==> src/rtl/rgb_pkg.sv <==
// Shared definitions for the RGB LED strip driver.
// Holds the controller state encoding and the default values of the
// top-level parameters (pixel word width, FIFO depth, timing field width).
package rgb_pkg;

    localparam int RGB_DATA_W_DEF     = 24;
    localparam int RGB_FIFO_DEPTH_DEF = 8;
    localparam int RGB_CNT_W_DEF      = 16;

    typedef enum logic [1:0] {
        ST_IDLE  = 2'd0,
        ST_LOAD  = 2'd1,
        ST_BIT   = 2'd2,
        ST_LATCH = 2'd3
    } rgb_state_t;

endpackage

==> src/rtl/rgb_fifo.sv <==
// Synchronous show-ahead FIFO holding pixel words plus their frame-end flag.
// Ports:
//   i_clk, i_reset         clock, synchronous active-high reset (empties FIFO)
//   i_wr_en, i_wr_data     write strobe and word; ignored while full
//   i_rd_en                pop strobe; ignored while empty
//   o_rd_data              word at the head (valid whenever !o_empty)
//   o_full, o_empty        occupancy flags
module rgb_fifo
    import rgb_pkg::*;
#(
    parameter int WORD_W     = RGB_DATA_W_DEF + 1,
    parameter int FIFO_DEPTH = RGB_FIFO_DEPTH_DEF
) (
    input  logic              i_clk,
    input  logic              i_reset,
    input  logic              i_wr_en,
    input  logic [WORD_W-1:0] i_wr_data,
    input  logic              i_rd_en,
    output logic [WORD_W-1:0] o_rd_data,
    output logic              o_full,
    output logic              o_empty
);

    localparam int AW = $clog2(FIFO_DEPTH);

    logic [WORD_W-1:0] r_mem [FIFO_DEPTH];
    // Pointers carry one extra wrap bit to tell full from empty.
    logic [AW:0]       r_wptr;
    logic [AW:0]       r_rptr;
    logic              w_push;
    logic              w_pop;

    assign o_empty   = (r_wptr == r_rptr);
    assign o_full    = (r_wptr[AW] != r_rptr[AW]) &&
                       (r_wptr[AW-1:0] == r_rptr[AW-1:0]);
    assign o_rd_data = r_mem[r_rptr[AW-1:0]];
    assign w_push    = i_wr_en && !o_full;
    assign w_pop     = i_rd_en && !o_empty;

    always_ff @(posedge i_clk) begin
        if (i_reset) begin
            r_wptr <= '0;
            r_rptr <= '0;
        end else begin
            if (w_push) r_wptr <= r_wptr + 1'b1;
            if (w_pop)  r_rptr <= r_rptr + 1'b1;
        end
    end

    always_ff @(posedge i_clk) begin
        if (w_push) r_mem[r_wptr[AW-1:0]] <= i_wr_data;
    end

endmodule

==> src/rtl/rgb_strip_driver.sv <==
// Serial driver for single-wire RGB LED strips. Pixel words are queued in a
// FIFO and shifted out MSB first; every bit is a period of clk_max ticks that
// starts high for hi_in_1 / hi_in_0 ticks. A frame ends with a low latch
// period of latch_len ticks. A tick occurs every clk_div+1 clk cycles.
// Ports:
//   clk, reset                  clock, synchronous active-high reset
//   enable                      allows a new frame to start from IDLE
//   clk_div, clk_max            prescaler and bit period (timing fields)
//   hi_in_1, hi_in_0, latch_len high times per bit value, frame latch time
//   s_valid/s_data/s_last/s_ready  pixel write port (s_ready = !fifo_full)
//   out                         registered serial line
//   no_pulse, busy              state indications
// Optional feature macro RGB_UNDERRUN_EN adds:
//   underrun_clr (in), underrun (out, sticky FIFO-underrun flag)
module rgb_strip_driver
    import rgb_pkg::*;
#(
    parameter int DATA_W     = RGB_DATA_W_DEF,
    parameter int FIFO_DEPTH = RGB_FIFO_DEPTH_DEF,
    parameter int CNT_W      = RGB_CNT_W_DEF
) (
    input  logic              clk,
    input  logic              reset,
    input  logic              enable,
    input  logic [7:0]        clk_div,
    input  logic [CNT_W-1:0]  clk_max,
    input  logic [CNT_W-1:0]  hi_in_1,
    input  logic [CNT_W-1:0]  hi_in_0,
    input  logic [CNT_W-1:0]  latch_len,
    input  logic              s_valid,
    input  logic [DATA_W-1:0] s_data,
    input  logic              s_last,
    output logic              s_ready,
`ifdef RGB_UNDERRUN_EN
    input  logic              underrun_clr,
    output logic              underrun,
`endif
    output logic              out,
    output logic              no_pulse,
    output logic              busy
);

    localparam int BIT_W = (DATA_W > 1) ? $clog2(DATA_W) : 1;

    rgb_state_t        r_state, w_state_nxt;
    logic [7:0]        r_div, r_presc, w_presc_nxt;
    logic [CNT_W-1:0]  r_max, r_hi1, r_hi0, r_latch;
    logic [CNT_W-1:0]  r_tcnt, w_tcnt_nxt;
    logic [DATA_W-1:0] r_shift, w_shift_nxt;
    logic [BIT_W-1:0]  r_bit, w_bit_nxt;
    logic              r_last, w_last_nxt;
    logic              r_out;
    logic              w_tick, w_pop, w_load, w_out_nxt;
    logic              w_full, w_empty;
    logic [DATA_W:0]   w_rd_word;
    logic [CNT_W-1:0]  w_hi1_nxt, w_hi0_nxt, w_hi_nxt;

    assign s_ready  = !w_full;
    assign out      = r_out;
    assign no_pulse = (r_state == ST_IDLE) || (r_state == ST_LATCH);
    assign busy     = (r_state != ST_IDLE);

    rgb_fifo #(
        .WORD_W     (DATA_W + 1),
        .FIFO_DEPTH (FIFO_DEPTH)
    ) u_fifo (
        .i_clk     (clk),
        .i_reset   (reset),
        .i_wr_en   (s_valid),
        .i_wr_data ({s_last, s_data}),
        .i_rd_en   (w_pop),
        .o_rd_data (w_rd_word),
        .o_full    (w_full),
        .o_empty   (w_empty)
    );

    assign w_tick = (r_presc == r_div);

    always_comb begin
        w_state_nxt = r_state;
        w_presc_nxt = r_presc;
        w_tcnt_nxt  = r_tcnt;
        w_shift_nxt = r_shift;
        w_bit_nxt   = r_bit;
        w_last_nxt  = r_last;
        w_pop       = 1'b0;
        w_load      = 1'b0;
        case (r_state)
            ST_IDLE: begin
                if (enable && !w_empty) w_state_nxt = ST_LOAD;
            end
            ST_LOAD: begin
                w_pop       = 1'b1;
                w_load      = 1'b1;
                w_shift_nxt = w_rd_word[DATA_W-1:0];
                w_last_nxt  = w_rd_word[DATA_W];
                w_bit_nxt   = BIT_W'(DATA_W - 1);
                w_presc_nxt = '0;
                w_tcnt_nxt  = '0;
                w_state_nxt = ST_BIT;
            end
            ST_BIT: begin
                w_presc_nxt = w_tick ? 8'd0 : r_presc + 8'd1;
                if (w_tick) begin
                    if (r_tcnt == r_max - CNT_W'(1)) begin
                        w_tcnt_nxt = '0;
                        if (r_bit == '0) begin
                            // Chain the next word without a gap unless the
                            // frame ended or the FIFO ran dry (underrun).
                            if (!r_last && !w_empty) begin
                                w_pop       = 1'b1;
                                w_shift_nxt = w_rd_word[DATA_W-1:0];
                                w_last_nxt  = w_rd_word[DATA_W];
                                w_bit_nxt   = BIT_W'(DATA_W - 1);
                            end else begin
                                w_state_nxt = ST_LATCH;
                            end
                        end else begin
                            w_shift_nxt = r_shift << 1;
                            w_bit_nxt   = r_bit - 1'b1;
                        end
                    end else begin
                        w_tcnt_nxt = r_tcnt + CNT_W'(1);
                    end
                end
            end
            ST_LATCH: begin
                w_presc_nxt = w_tick ? 8'd0 : r_presc + 8'd1;
                if (w_tick) begin
                    if (r_tcnt == r_latch - CNT_W'(1)) w_state_nxt = ST_IDLE;
                    else                               w_tcnt_nxt  = r_tcnt + CNT_W'(1);
                end
            end
            default: w_state_nxt = ST_IDLE;
        endcase
    end

    // The line is registered from next-state values so it stays aligned with
    // the tick counter; the LOAD edge uses the freshly sampled high times.
    assign w_hi1_nxt = w_load ? hi_in_1 : r_hi1;
    assign w_hi0_nxt = w_load ? hi_in_0 : r_hi0;
    assign w_hi_nxt  = w_shift_nxt[DATA_W-1] ? w_hi1_nxt : w_hi0_nxt;
    assign w_out_nxt = (w_state_nxt == ST_BIT) && (w_tcnt_nxt < w_hi_nxt);

    always_ff @(posedge clk) begin
        if (reset) begin
            r_state <= ST_IDLE;
            r_presc <= '0;
            r_tcnt  <= '0;
            r_shift <= '0;
            r_bit   <= '0;
            r_last  <= 1'b0;
            r_out   <= 1'b0;
        end else begin
            r_state <= w_state_nxt;
            r_presc <= w_presc_nxt;
            r_tcnt  <= w_tcnt_nxt;
            r_shift <= w_shift_nxt;
            r_bit   <= w_bit_nxt;
            r_last  <= w_last_nxt;
            r_out   <= w_out_nxt;
        end
    end

    // Timing shadows are frame-constant; zero period/latch lengths mean one tick.
    always_ff @(posedge clk) begin
        if (w_load) begin
            r_div   <= clk_div;
            r_max   <= (clk_max == '0) ? CNT_W'(1) : clk_max;
            r_hi1   <= hi_in_1;
            r_hi0   <= hi_in_0;
            r_latch <= (latch_len == '0) ? CNT_W'(1) : latch_len;
        end
    end

`ifdef RGB_UNDERRUN_EN
    logic r_underrun;
    logic w_underrun_evt;

    assign w_underrun_evt = (r_state == ST_BIT) && w_tick &&
                            (r_tcnt == r_max - CNT_W'(1)) && (r_bit == '0) &&
                            !r_last && w_empty;
    assign underrun = r_underrun;

    always_ff @(posedge clk) begin
        if (reset)               r_underrun <= 1'b0;
        else if (w_underrun_evt) r_underrun <= 1'b1;
        else if (underrun_clr)   r_underrun <= 1'b0;
    end
`endif

endmodule
==> config.mk <==
export PLATFORM = asap7
export DESIGN_NAME = rgb_strip_driver
export DESIGN_NICKNAME = d
export VERILOG_FILES = /design/src/rtl/rgb_pkg.sv /design/src/rtl/rgb_fifo.sv /design/src/rtl/rgb_strip_driver.sv
export SDC_FILE = /design/constraint.sdc
export NUM_CORES = 1
export LEC_CHECK = 0
export ABC_AREA = 1
export ABC_CLOCK_PERIOD_IN_PS = 1390
export BUFFER_PORTS_ARGS = -buffer_cell BUFx2_ASAP7_75t_R
export CORE_MARGIN = 1.2
export CORE_UTILIZATION = 35
export CORNER = TC
export DETAILED_ROUTE_END_ITERATION = 16
export SLEW_MARGIN = 20
export SYNTH_ARGS = -nofsm -noshare
export SYNTH_HDL_FRONTEND = slang
export SYNTH_SLANG_ARGS = --single-unit
==> constraint.sdc <==
# times in ps, capacitances in fF
create_clock -name clk -period 1390 [get_ports clk]
set_input_delay 69.5 -clock clk [delete_from_list [all_inputs] [get_ports clk]]
set_output_delay 69.5 -clock clk [all_outputs]
set_load 2 [all_outputs]
# Word-level counts from Yosys, hierarchy flattened
# Memories as Yosys holds them, arrays and structs flattened. A register that Yosys moved wholly into a read port is not among the register bits.
# Cells that the tools add are included.
# totals
ff_bits	137
ramBits	200
inputBits	101
out_inout_bits	4
elab_cells	102
mem_count	1
# memory_table
name	words	width	read_ports	rd_clocked_by_memory_dff	wr	line_no	text
u_fifo.r_mem	8	25	1	1	1	rgb_fifo.sv:26	logic [WORD_W-1:0] r_mem [FIFO_DEPTH];
# classes
add_sub_neg	7
magnitude_cmp	1
eq_ne	15
n_mux	43
reduce_logical	20
# op_table
operator	n
$mux W16	7
$mux W24	4
$pmux W16 S3	1
$pmux W24 S2	1
$eq A16 B16 Y1	2
$logic_not A16 Y1	2
$sub A16 B1 Y16 const B	2
$mux W5	4
$add A16 B1 Y16 const B	1
$lt A16 B16 Y1	1
$pmux W8 S2	1
$mux W2	7
$mux W1	11
$pmux W5 S2	1
$add A4 B1 Y4 const B	2
$add A8 B1 Y8 const B	1
$eq A8 B8 Y1	1
$mux W8	1
$ne A2 B2 Y1 const B	4
$pmux W2 S4	1
$eq A2 B2 Y1 const B	3
$logic_and A1 B1 Y1	6
$mux W3	2
$reduce_bool A2 Y1	3
14 further kinds	17

# Logic depth before layout (Yosys ltp)
# Gate-level depths: netlist of the first run.
# logic_depth
ltp_word	11
mapped_depth	23
depth_no_buf	21

# Cells and area by module
# A second synthesis of the first run with hierarchy kept.
# unflattened
hier_cells	2864
area_unflattened_um2	346.960
# by_module_without_submodules
mod	instances	cells_each	area_each_um2	seq_area_each_um2
rgb_fifo	1	1518	192.237	61.528
rgb_strip_driver	1	1346	154.723	37.616

# Worst setup path after synthesis of the first run
# No wires, ideal clock.
# synth_path
kind	flip-flop to flip-flop
start	register r_latch[4]
end	register r_out (netlist: out)
setup_time_ps	20.7
t_arrival_ps	482.4
t_required_ps	1369.3
path_slack_ps	886.9
path_stages_with_launch	20
n_path_buf	1
period_less_slack_ps	503.1
cell_sequence	DFFHQNx1 -> INVx1 -> NOR2x1 -> NAND2x2 -> INVx2 -> NAND2x2 -> AND3x1 -> NOR2x1 -> NOR2x1 -> NAND3x1 -> OAI21x1 -> OAI21x1 -> BUFx6f -> NAND2x2 -> OAI21x1 -> XOR2x2 -> NOR2x1 -> NAND2x2 -> NOR2x1 -> AOI21x1
# synth_via
elab_chain_cells	7
word_cells_on_any_way	11
cone_classes	1 x add/sub; 1 x order compare; 2 x eq/ne; 6 x mux; 1 x reduce/logical
# synth_rtl
item	line_no	text
start, declared	rgb_strip_driver.sv:47	logic [CNT_W-1:0] r_max, r_hi1, r_hi0, r_latch;
start signal, assigned	rgb_strip_driver.sv:172	r_latch <= (latch_len == '0) ? CNT_W'(1) : latch_len;
$sub A16 B1 Y16 (*)	rgb_strip_driver.sv:130	if (r_tcnt == r_latch - CNT_W'(1)) w_state_nxt = ST_IDLE;
$eq A16 B16 Y1 (*)	rgb_strip_driver.sv:130	
$mux W16 / $mux W2 (equally long branches)	rgb_strip_driver.sv:130	
$mux W16 / $mux W2 (equally long branches)	rgb_strip_driver.sv:129	if (w_tick) begin
$pmux W16 S3 / $pmux W2 S4 (equally long branches)	rgb_strip_driver.sv:88	case (r_state)
$lt A16 B16 Y1 / $eq A2 B2 Y1 (equally long branches)	rgb_strip_driver.sv:143	assign w_out_nxt = (w_state_nxt == ST_BIT) && (w_tcnt_nxt < w_hi_nxt);
$logic_and A1 B1 Y1 (*)	rgb_strip_driver.sv:143	
end signal, assigned	rgb_strip_driver.sv:161	r_out <= w_out_nxt;
end, declared	rgb_strip_driver.sv:52	logic r_out;
# Every way passes the cells marked *; elsewhere a longest branch is shown, timed or not.
# A chain may end at the register's enable or synchronous reset.

==> results.json, run 1 <==
{
  "ys_async_sr_fraction_pct": 0,
  "finClkSkew_ps": 11.5,
  "criticalPathCategory": "flop to flop",
  "cts_buffer_depth": 3,
  "drt_iter0_drc": 342,
  "min_period_ps": 643,
  "cts_setup_buffers": 0,
  "synth_compound_area_share_pct": 24.9,
  "rsz0062_at_grt": "false",
  "ys_types": 38,
  "power.density_nw_per_um2": 4660,
  "synth-simple-area-share_pct": 26.7,
  "viasPerCell": 6.93,
  "avgSynthCellArea_sq_um": 0.121,
  "yosys.area_share.xor_xnor_pct": 4.01,
  "synth-seq-cells": 340,
  "grt_pass1_wl_mm": 8.69,
  "wl_per_cell_microns": 2.12,
  "synth_cells": 2253,
  "cts_tree": "done",
  "final.fill_count": 3732,
  "htree_levels": 1,
  "hpwl_mm": 3.70,
  "post-route-period-util_pct": 46.3,
  "layout_commonest_cell": "DFFHQNx1",
  "setup_tns_ps": 0,
  "final_hold_viol_count": 0,
  "min_to": "u_fifo.r_mem[7][3]$_DFFE_PP_",
  "irDropWorstVdd_v": 0.00148,
  "status": "finished, final reports clean",
  "die_w_microns": 30.4,
  "drc_errors": 0,
  "ys.flop_type": "DFFHQNx1",
  "r2r_setup_slack_ps": 747,
  "crit_required_ps": 1465,
  "grt_max_degree": 72,
  "clock_sinks": 340,
  "initial_core_util_pct": 35.6,
  "min-delay-start": "s_data[3]",
  "first_global_vias": 16944,
  "total_power_mw": 1.37,
  "fmax_mhz": 1550,
  "mostFrequentLayoutCells": "DFFHQNx1 (337), NOR2x1 (329), AO21x1 (306)",
  "dr.pass1.iters": 4,
  "crit_arrival_ps": 718,
  "p_leak_nw": 252,
  "whs_ps": 6.60,
  "synth_comb_area_leader": "simple AND/OR/NAND/NOR gates",
  "wl_mm": 5.52,
  "drv_cap": 0,
  "yosys.area_share.adder_pct": 0,
  "yosysWarnings": 1,
  "vias": 17999,
  "hold_path.class": "input port to flop",
  "pin_count": 105,
  "r2r_cells": 19,
  "dieArea_sq_um": 921,
  "detail-route-antenna-nets": 0,
  "area_growth_pct": 7.29,
  "routabilityCongestion": 0.560,
  "holdPathStages": 2,
  "postLayoutCellArea_sq_um": 293,
  "place_area_sq_um": 280,
  "cts_buffers": 21,
  "place_inst": 2497,
  "crit_path_end_kind": "flop",
  "clkSlewWorstSetupHoldPaths_ps": 18,
  "grtUsageTotal_pct": 7.10,
  "synth_nets": 2354,
  "clk_latency_ps": 97,
  "final_cells": 2599,
  "r2r_end": "out$_SDFF_PP0_",
  "grt_remaining_overflow": 0,
  "syn-cell-area_sq_um": 274,
  "portBuffers": 104,
  "max_slew_margin_pct": 21.1,
  "ys_seq_area_share_pct": 36.2,
  "drive_above_1_share_pct": 24.8,
  "coreArea_sq_um": 767,
  "start_kind": "flop",
  "fp.dieH_microns": 30.4,
  "rows": 102,
  "drv_slew": 0,
  "setup_violations": 0,
  "diodes": 0,
  "worst_pin_slew_ps": 253,
  "root_buffer": "BUFx8",
  "cp_max_fo": 52,
  "final_nets": 2429
}
power breakdown:
part | total, mW | switching (mW) | internal, mW
Combinational | 0.652 | 0.349 | 0.302
Sequential | 0.495 | 0.0632 | 0.431
Clock | 0.220 | 0.108 | 0.112
Total | 1.37 | 0.521 | 0.845
layer usage:
| layer | global-route usage (%) | vias up | wire length, microns |
|---|---|---|---|
| M6 | 0 | 0 | 0 |
| M2 | 17.5 | 9883 | 2440 |
| M1 | - | 7399 | - |
| M7 | 0 | - | 0 |
| M5 | 1.28 | 0 | 125 |
| M3 | 14.4 | 619 | 2620 |
| M4 | 1.24 | 98 | 332 |
how the worst max path moves through the flow:
stage	from	depth (start not counted)	to	slack [ps]
global route	flop	19	out$_SDFF_PP0_	714
global placement	flop	18	out$_SDFF_PP0_	679
CTS	flop	18	out$_SDFF_PP0_	668
detailed placement	flop	18	out$_SDFF_PP0_	671
finish	flop	19	out$_SDFF_PP0_	747
floorplan	r_latch[4]$_SDFFCE_PP0P_	19	out$_SDFF_PP0_	887
through the flow:
stage,setup slack (ps),util (%)
6_report,747,38.2
5_1_grt,714,38.2
4_1_cts,668,38.1
3_5_place_dp,671,36.5
3_3_place_gp,679,36.5
2_1_floorplan,887,-
layout make-up:
cell class	instances	area, sq um	area share (%)
multi-input cells	1507	152	51.8
flip-flops and latches	340	99.2	33.8
repair buffers	184	14.4	4.92
inverters	274	12.1	4.13
well taps	256	7.46	2.54
clock buffers	30	7.30	2.49
clock inverters	8	0.846	0.288
cells by family (layout without fill, tap and decap cells):
| group | Yosys count | after routing |
|---|---|---|
| AO/OA/AOI/OAI | 671 | 671 |
| flip-flops | 340 | 340 |
| AND/OR/NAND/NOR | 768 | 768 |
| XOR/XNOR | 68 | 68 |
| buffers and inverters | 406 | 496 |
flip-flops by register name, summed over array words and instances, names as in the netlist, named ones only:
| signal | flops |
|---|---|
| out | 1 |
| r_bit | 5 |
| r_div | 8 |
| r_hi0 | 16 |
| r_hi1 | 16 |
| r_last | 1 |
| r_latch | 16 |
| r_max | 16 |
| r_presc | 8 |
| r_shift | 24 |
| r_state | 2 |
| r_tcnt | 16 |
| u_fifo.r_mem | 200 |
| u_fifo.r_rptr | 4 |
| u_fifo.r_wptr | 4 |
synth_stat cells (5+ instances only):
cell	instances	area share (%)
OAI21x1	61	2.6
AND4x1	5	0.19
NAND2x2	22	1.2
OR4x1	9	0.34
AND2x2	30	0.96
NOR2x2	7	0.37
AND3x1	41	1.3
INVx2	5	0.11
DFFHQNx1	340	36
XOR2x1	5	0.32
NAND3x1	35	2.1
NAND2x1	228	7.3
BUFx3	6	0.19
BUFx2	118	3.1
XNOR2x2	22	1.3
OA21x2	204	7.6
XOR2x2	41	2.4
OA211x2	17	0.72
NOR2x1	329	11
AO21x1	306	9.8
AOI21x1	48	2.0
OR3x1	39	1.2
AOI211x1	24	1.5
INVx1	268	4.3
BUFx6f	5	0.27
NOR3x1	15	0.88
AOI22x1	6	0.32
worst max-delay path, cell delays in order, from the launching register on:
cell and delay, ps:
DFFHQNx2 151, INVx2 18, BUFx3 74, AO21x1 40
AO21x1 23, AO21x1 21, AND2x2 23, NOR2x1 13
NOR3x1 17, NAND3x1 26, AOI21x1 30, BUFx6f 32
BUFx6f 25, NAND2x1 14, NAND2x1 18, AOI22x1 25
OAI21x1 17, NAND2x1 18, OAI21x1 15, AOI21x1 12
timing repair:
item | 4_1_cts | 5_1_grt
hold buffers | 57 | 1
resized for setup | 0 | 0
hold endpoints to repair | 95 | 1
Power figures use the tool's default switching activity.
==> run 2, diff against run 1 <==
- ABC_CLOCK_PERIOD_IN_PS: 1390 -> 670
- clock period: 1390 -> 670 ps (I/O delays scaled with it)
==> results.json, run 2 (synthesis results as in run 1) <==
{
  "grtUsageTotal_pct": 7.41,
  "crit_path_end_kind": "flop",
  "clock_sinks": 340,
  "cts_buffers": 21,
  "fp.dieH_microns": 30.4,
  "criticalPathCategory": "flop to flop",
  "cts_buffer_depth": 3,
  "status": "finished, final reports clean",
  "grt_pass1_wl_mm": 9.11,
  "diodes": 0,
  "grt_max_degree": 111,
  "mostFrequentLayoutCells": "BUFx2 (375), DFFHQNx1 (337), NOR2x1 (329)",
  "rsz0062_at_grt": "false",
  "root_buffer": "BUFx8",
  "first_global_vias": 18272,
  "layout_setup_ws_ps": 84.0,
  "min_period_ps": 586,
  "hold_path.class": "input port to flop",
  "drt_iter0_drc": 296,
  "pin_count": 105,
  "initial_core_util_pct": 35.6,
  "area_growth_pct": 13.3,
  "clkSlewWorstSetupHoldPaths_ps": 16,
  "dieArea_sq_um": 921,
  "coreArea_sq_um": 767,
  "drive_above_1_share_pct": 31.0,
  "hpwl_mm": 3.75,
  "power.density_nw_per_um2": 9490,
  "wl_mm": 5.75,
  "critPathBufInv": 2,
  "whs_ps": 1.92,
  "cp_max_fo": 14,
  "dpl_worst_slack_ps": 83.4,
  "grt_remaining_overflow": 0,
  "final_hold_viol_count": 0,
  "largest_register_ffs": 200,
  "drv_cap": 0,
  "layout_commonest_cell": "BUFx2",
  "max_stage_delay_ps": 82,
  "htree_levels": 1,
  "start_kind": "flop",
  "setup_violations": 0,
  "fmax_mhz": 1710,
  "path_cells": "NAND2x2, NOR2x2, NAND2x2, NOR2x1, NOR2x1, OAI21x1, INVx1, NOR3x1, NAND3x1, AND2x2, OAI21x1, BUFx6f, NAND2x1, NAND2x1, XOR2x2, NOR2x1, NAND2x2, NOR2x1, AOI21x1",
  "worst_pin_slew_ps": 234,
  "finClkSkew_ps": 12.3,
  "rows": 102,
  "cts_tree": "done",
  "vias": 18810,
  "die_w_microns": 30.4,
  "irDropWorstVdd_v": 0.00325,
  "dr.pass1.iters": 4,
  "post-route-period-util_pct": 87.5,
  "crit_required_ps": 749,
  "portBuffers": 104,
  "crit_arrival_ps": 665,
  "cp_top_family": "simple AND/OR/NAND/NOR gates",
  "drc_errors": 0,
  "critPathSlowestCell": "DFFHQNx1",
  "drv_slew": 0,
  "wl_per_cell_microns": 2.05,
  "routabilityCongestion": 0.548,
  "p_leak_nw": 270,
  "viasPerCell": 6.69,
  "detail-route-antenna-nets": 0,
  "clk_latency_ps": 97,
  "crit_path_frequent_cell": "NOR2x1",
  "max_slew_margin_pct": 27.0,
  "final_nets": 2640,
  "r2r_setup_slack_ps": 84,
  "setup_tns_ps": 0
}
## run 2: area by class of cell
type / count / area (sq um)
fillers: 3715 / 457
multi-input cells: 1507 / 152
flip-flops and latches: 340 / 99.2
repair buffers: 395 / 29.7
inverters: 274 / 12.1
clock buffers: 32 / 8.50
well taps: 256 / 7.46
clock inverters: 6 / 0.933
## run 2: metal layers
metal  share of wire (%)  vias to the layer above  wire (microns)  global-route usage (%)
M7                     0                        -               0                       0
M3                    50                      592            2870                    15.8
M2                    42                    10303            2420                    17.4
M6                     0                        0               0                       0
M5                   2.1                        0             120                    1.26
M1                     -                     7820               -                       -
M4                   5.8                       95             331                    1.29
## run 2: power breakdown
part | switching (mW) | internal, mW | total [mW]
Clock | 0.230 | 0.272 | 0.502
Sequential | 0.125 | 0.894 | 1.02
Combinational | 0.748 | 0.672 | 1.42
## run 2: worst register-to-register path: stages (launching register included)
cell	delay, ps
DFFHQNx1	82
NAND2x2	37
NOR2x2	38
NAND2x2	35
NOR2x1	23
NOR2x1	15
OAI21x1	14
INVx1	22
NOR3x1	22
NAND3x1	34
AND2x2	31
OAI21x1	40
BUFx6f	46
NAND2x1	27
NAND2x1	14
XOR2x2	35
NOR2x1	14
NAND2x2	16
NOR2x1	15
AOI21x1	14
## run 2: final timing paths
kind | startpoint | end | cells past startpoint
min reg2reg | u_fifo.r_mem[3][7]$_DFFE_PP_ | u_fifo.r_mem[3][7]$_DFFE_PP_ | 2
min | hi_in_1[4] | r_hi1[4]$_DFF_P_ | 5
max reg2reg | r_max[0]$_SDFFCE_PP1P_ | out$_SDFF_PP0_ | 19
max | r_max[0]$_SDFFCE_PP1P_ | out$_SDFF_PP0_ | 19
## run 2: through the flow
| stage | power [mW] | instances | instance area, sq um | util, % |
|---|---|---|---|---|
| 6_report | 2.94 | 2810 | 310 | 40.4 |
| 4_1_cts | 2.95 | 2809 | 310 | 40.4 |
| 2_1_floorplan | 2.27 | 2253 | 274 | - |
| 3_3_place_gp | 2.37 | 2504 | 281 | 36.6 |
| 5_1_grt | 3.05 | 2810 | 310 | 40.4 |
| 3_5_place_dp | 2.38 | 2504 | 281 | 36.6 |
## run 2: repair_timing
action                                  CTS  global route
endpoints found under the setup margin    0             0
hold buffers                            267             1
resized for setup                         0             0
hold endpoints to repair                265             2
setup buffers                             0             0
==> run 3, diff against run 2 <==
- ABC_CLOCK_PERIOD_IN_PS: 670 -> 520
- SLEW_MARGIN: 20 -> 5
- clock period: 670 -> 520 ps (I/O delays scaled with it)
==> results.json, run 3 (synthesis results as in run 1) <==
{
  "vias": 19375,
  "final.fill_count": 3771,
  "worst_pin_slew_ps": 315,
  "detail-route-antenna-nets": 0,
  "dieArea_sq_um": 921,
  "initial_core_util_pct": 35.6,
  "rows": 102,
  "fmax_mhz": 1950,
  "clkSlewWorstSetupHoldPaths_ps": 27,
  "p_leak_nw": 280,
  "multi_input_area_sq_um": 152,
  "drv_cap": 0,
  "drive_above_1_share_pct": 33.3,
  "mostFrequentLayoutCells": "BUFx2 (413), DFFHQNx1 (337), NOR2x1 (327)",
  "layout_setup_ws_ps": 7.80,
  "drc_errors": 0,
  "whs_ps": 2.24,
  "power.density_nw_per_um2": 12100,
  "crit_path_end_kind": "flop",
  "largest_register_ffs": 200,
  "coreArea_sq_um": 767,
  "grt_max_degree": 135,
  "wl_mm": 5.88,
  "crit_arrival_ps": 591,
  "dpl_worst_slack_ps": 7.94,
  "r2r-start": "r_max[9]$_SDFFCE_PP0P_",
  "start_kind": "flop",
  "crit_path_frequent_cell": "NOR2x1",
  "grt_remaining_overflow": 0,
  "critPathBufInv": 3,
  "viasPerCell": 6.70,
  "seqCellArea_sq_um": 99.2,
  "wl_per_cell_microns": 2.03,
  "total_power_mw": 3.83,
  "status": "finished, final reports clean",
  "routabilityCongestion": 0.555,
  "root_buffer": "BUFx8",
  "portBuffers": 104,
  "hold_path.class": "input port to flop",
  "area_growth_pct": 15.7,
  "die_w_microns": 30.4,
  "cp_top_family": "simple AND/OR/NAND/NOR gates",
  "max_slew_margin_pct": 1.72,
  "rsz0062_at_grt": "false",
  "post-route-period-util_pct": 98.5,
  "min_period_ps": 512,
  "startpoint": "r_max[9]$_SDFFCE_PP0P_",
  "final_nets": 2726,
  "clock_sinks": 340,
  "hpwl_mm": 3.79,
  "clk_latency_ps": 95,
  "criticalPathCategory": "flop to flop",
  "setup_tns_ps": 0,
  "cts_buffers": 20,
  "max_stage_delay_ps": 67,
  "drt_iter0_drc": 364,
  "critPathSlowestCell": "DFFHQNx1",
  "drv_slew": 0,
  "fp.dieH_microns": 30.4,
  "pin_count": 105,
  "path_cells": "NAND2x1, NOR2x1, INVx1, NOR2x1, NOR2x1, OAI21x1, INVx1, NOR3x1, NAND3x1, AND2x2, OAI21x1, BUFx6f, NAND2x1, NAND2x1, XOR2x2, NOR2x1, NAND2x2, NOR2x1, AOI21x1",
  "min-delay-start": "clk_max[6]",
  "layout_commonest_cell": "BUFx2",
  "grtUsageTotal_pct": 7.55,
  "irDropWorstVdd_v": 0.00512,
  "first_global_vias": 18523,
  "setup_violations": 0,
  "grt_pass1_wl_mm": 9.25,
  "htree_levels": 1,
  "dr.pass1.iters": 4,
  "cp_max_fo": 23,
  "cts_buffer_depth": 3,
  "final_hold_viol_count": 0,
  "cts_tree": "done",
  "diodes": 0,
  "crit_required_ps": 599,
  "finClkSkew_ps": 12.4
}
## run 3: cell count changes in the layout (fill, tap and decap cells not counted), moves of 2 or more
cell / previous run / this run
BUFx10: 2 / 4
BUFx2: 375 / 413
BUFx3: 15 / 58
BUFx6f: 7 / 11
NOR2x1: 329 / 327
NOR2x2: 7 / 9
## run 3: metrics by stage
| step | instance area, sq um | std cells | util (%) |
|---|---|---|---|
| 4_1_cts | 315 | 2878 | 41.1 |
| 6_report | 317 | 2892 | 41.2 |
| 5_1_grt | 317 | 2892 | 41.2 |
| 3_3_place_gp | 284 | 2539 | 37.0 |
| 2_1_floorplan | 274 | 2253 | - |
| 3_5_place_dp | 284 | 2539 | 37.0 |
## run 3: layer usage
metal	vias to the layer above	routed length (microns)	global-route usage, %
M1	7988	-	-
M2	10622	2470	17.6
M3	668	2950	16.4
M4	97	333	1.04
M5	0	127	1.28
M6	0	0	0
M7	-	0	0
## run 3: layout make-up
| type | instances | share of cell area, % |
|---|---|---|
| timing repair buffer | 482 | 11.7 |
| multi-input combinational | 1507 | 48.1 |
| sequential | 340 | 31.3 |
| tap | 256 | 2.36 |
| inverter | 274 | 3.84 |
| clock inverter | 3 | 0.0875 |
| clock buffer | 30 | 2.59 |
## run 3: path summary, 6_finish.rpt
path                            depth (start not counted)  slack [ps]                       endpoint
worst max register to register                         19           8                 out$_SDFF_PP0_
worst max-delay path                                   19           8                 out$_SDFF_PP0_
worst min register to register                          2          65  u_fifo.r_mem[3][23]$_DFFE_PP_
worst min-delay path                                    5           2         r_max[6]$_SDFFCE_PP0P_
## run 3: repair_timing
action | 4_1_cts | 5_1_grt
resized for setup | 0 | 4
endpoints found under the setup margin | 0 | 23
setup buffers | 0 | 12
hold buffers | 306 | 2
hold endpoints to repair | 286 | 5
## run 3: worst min-delay path, cell delays in order
cell,delay [ps]
BUFx2,15
BUFx2,18
BUFx2,18
AO21x1,19
BUFx2,18
## run 3: power by group
| part | switching, mW | internal [mW] |
|---|---|---|
| registers | 0.134 | 1.15 |
| logic | 1.01 | 0.920 |
| clock network | 0.278 | 0.334 |
| total | 1.42 | 2.41 |
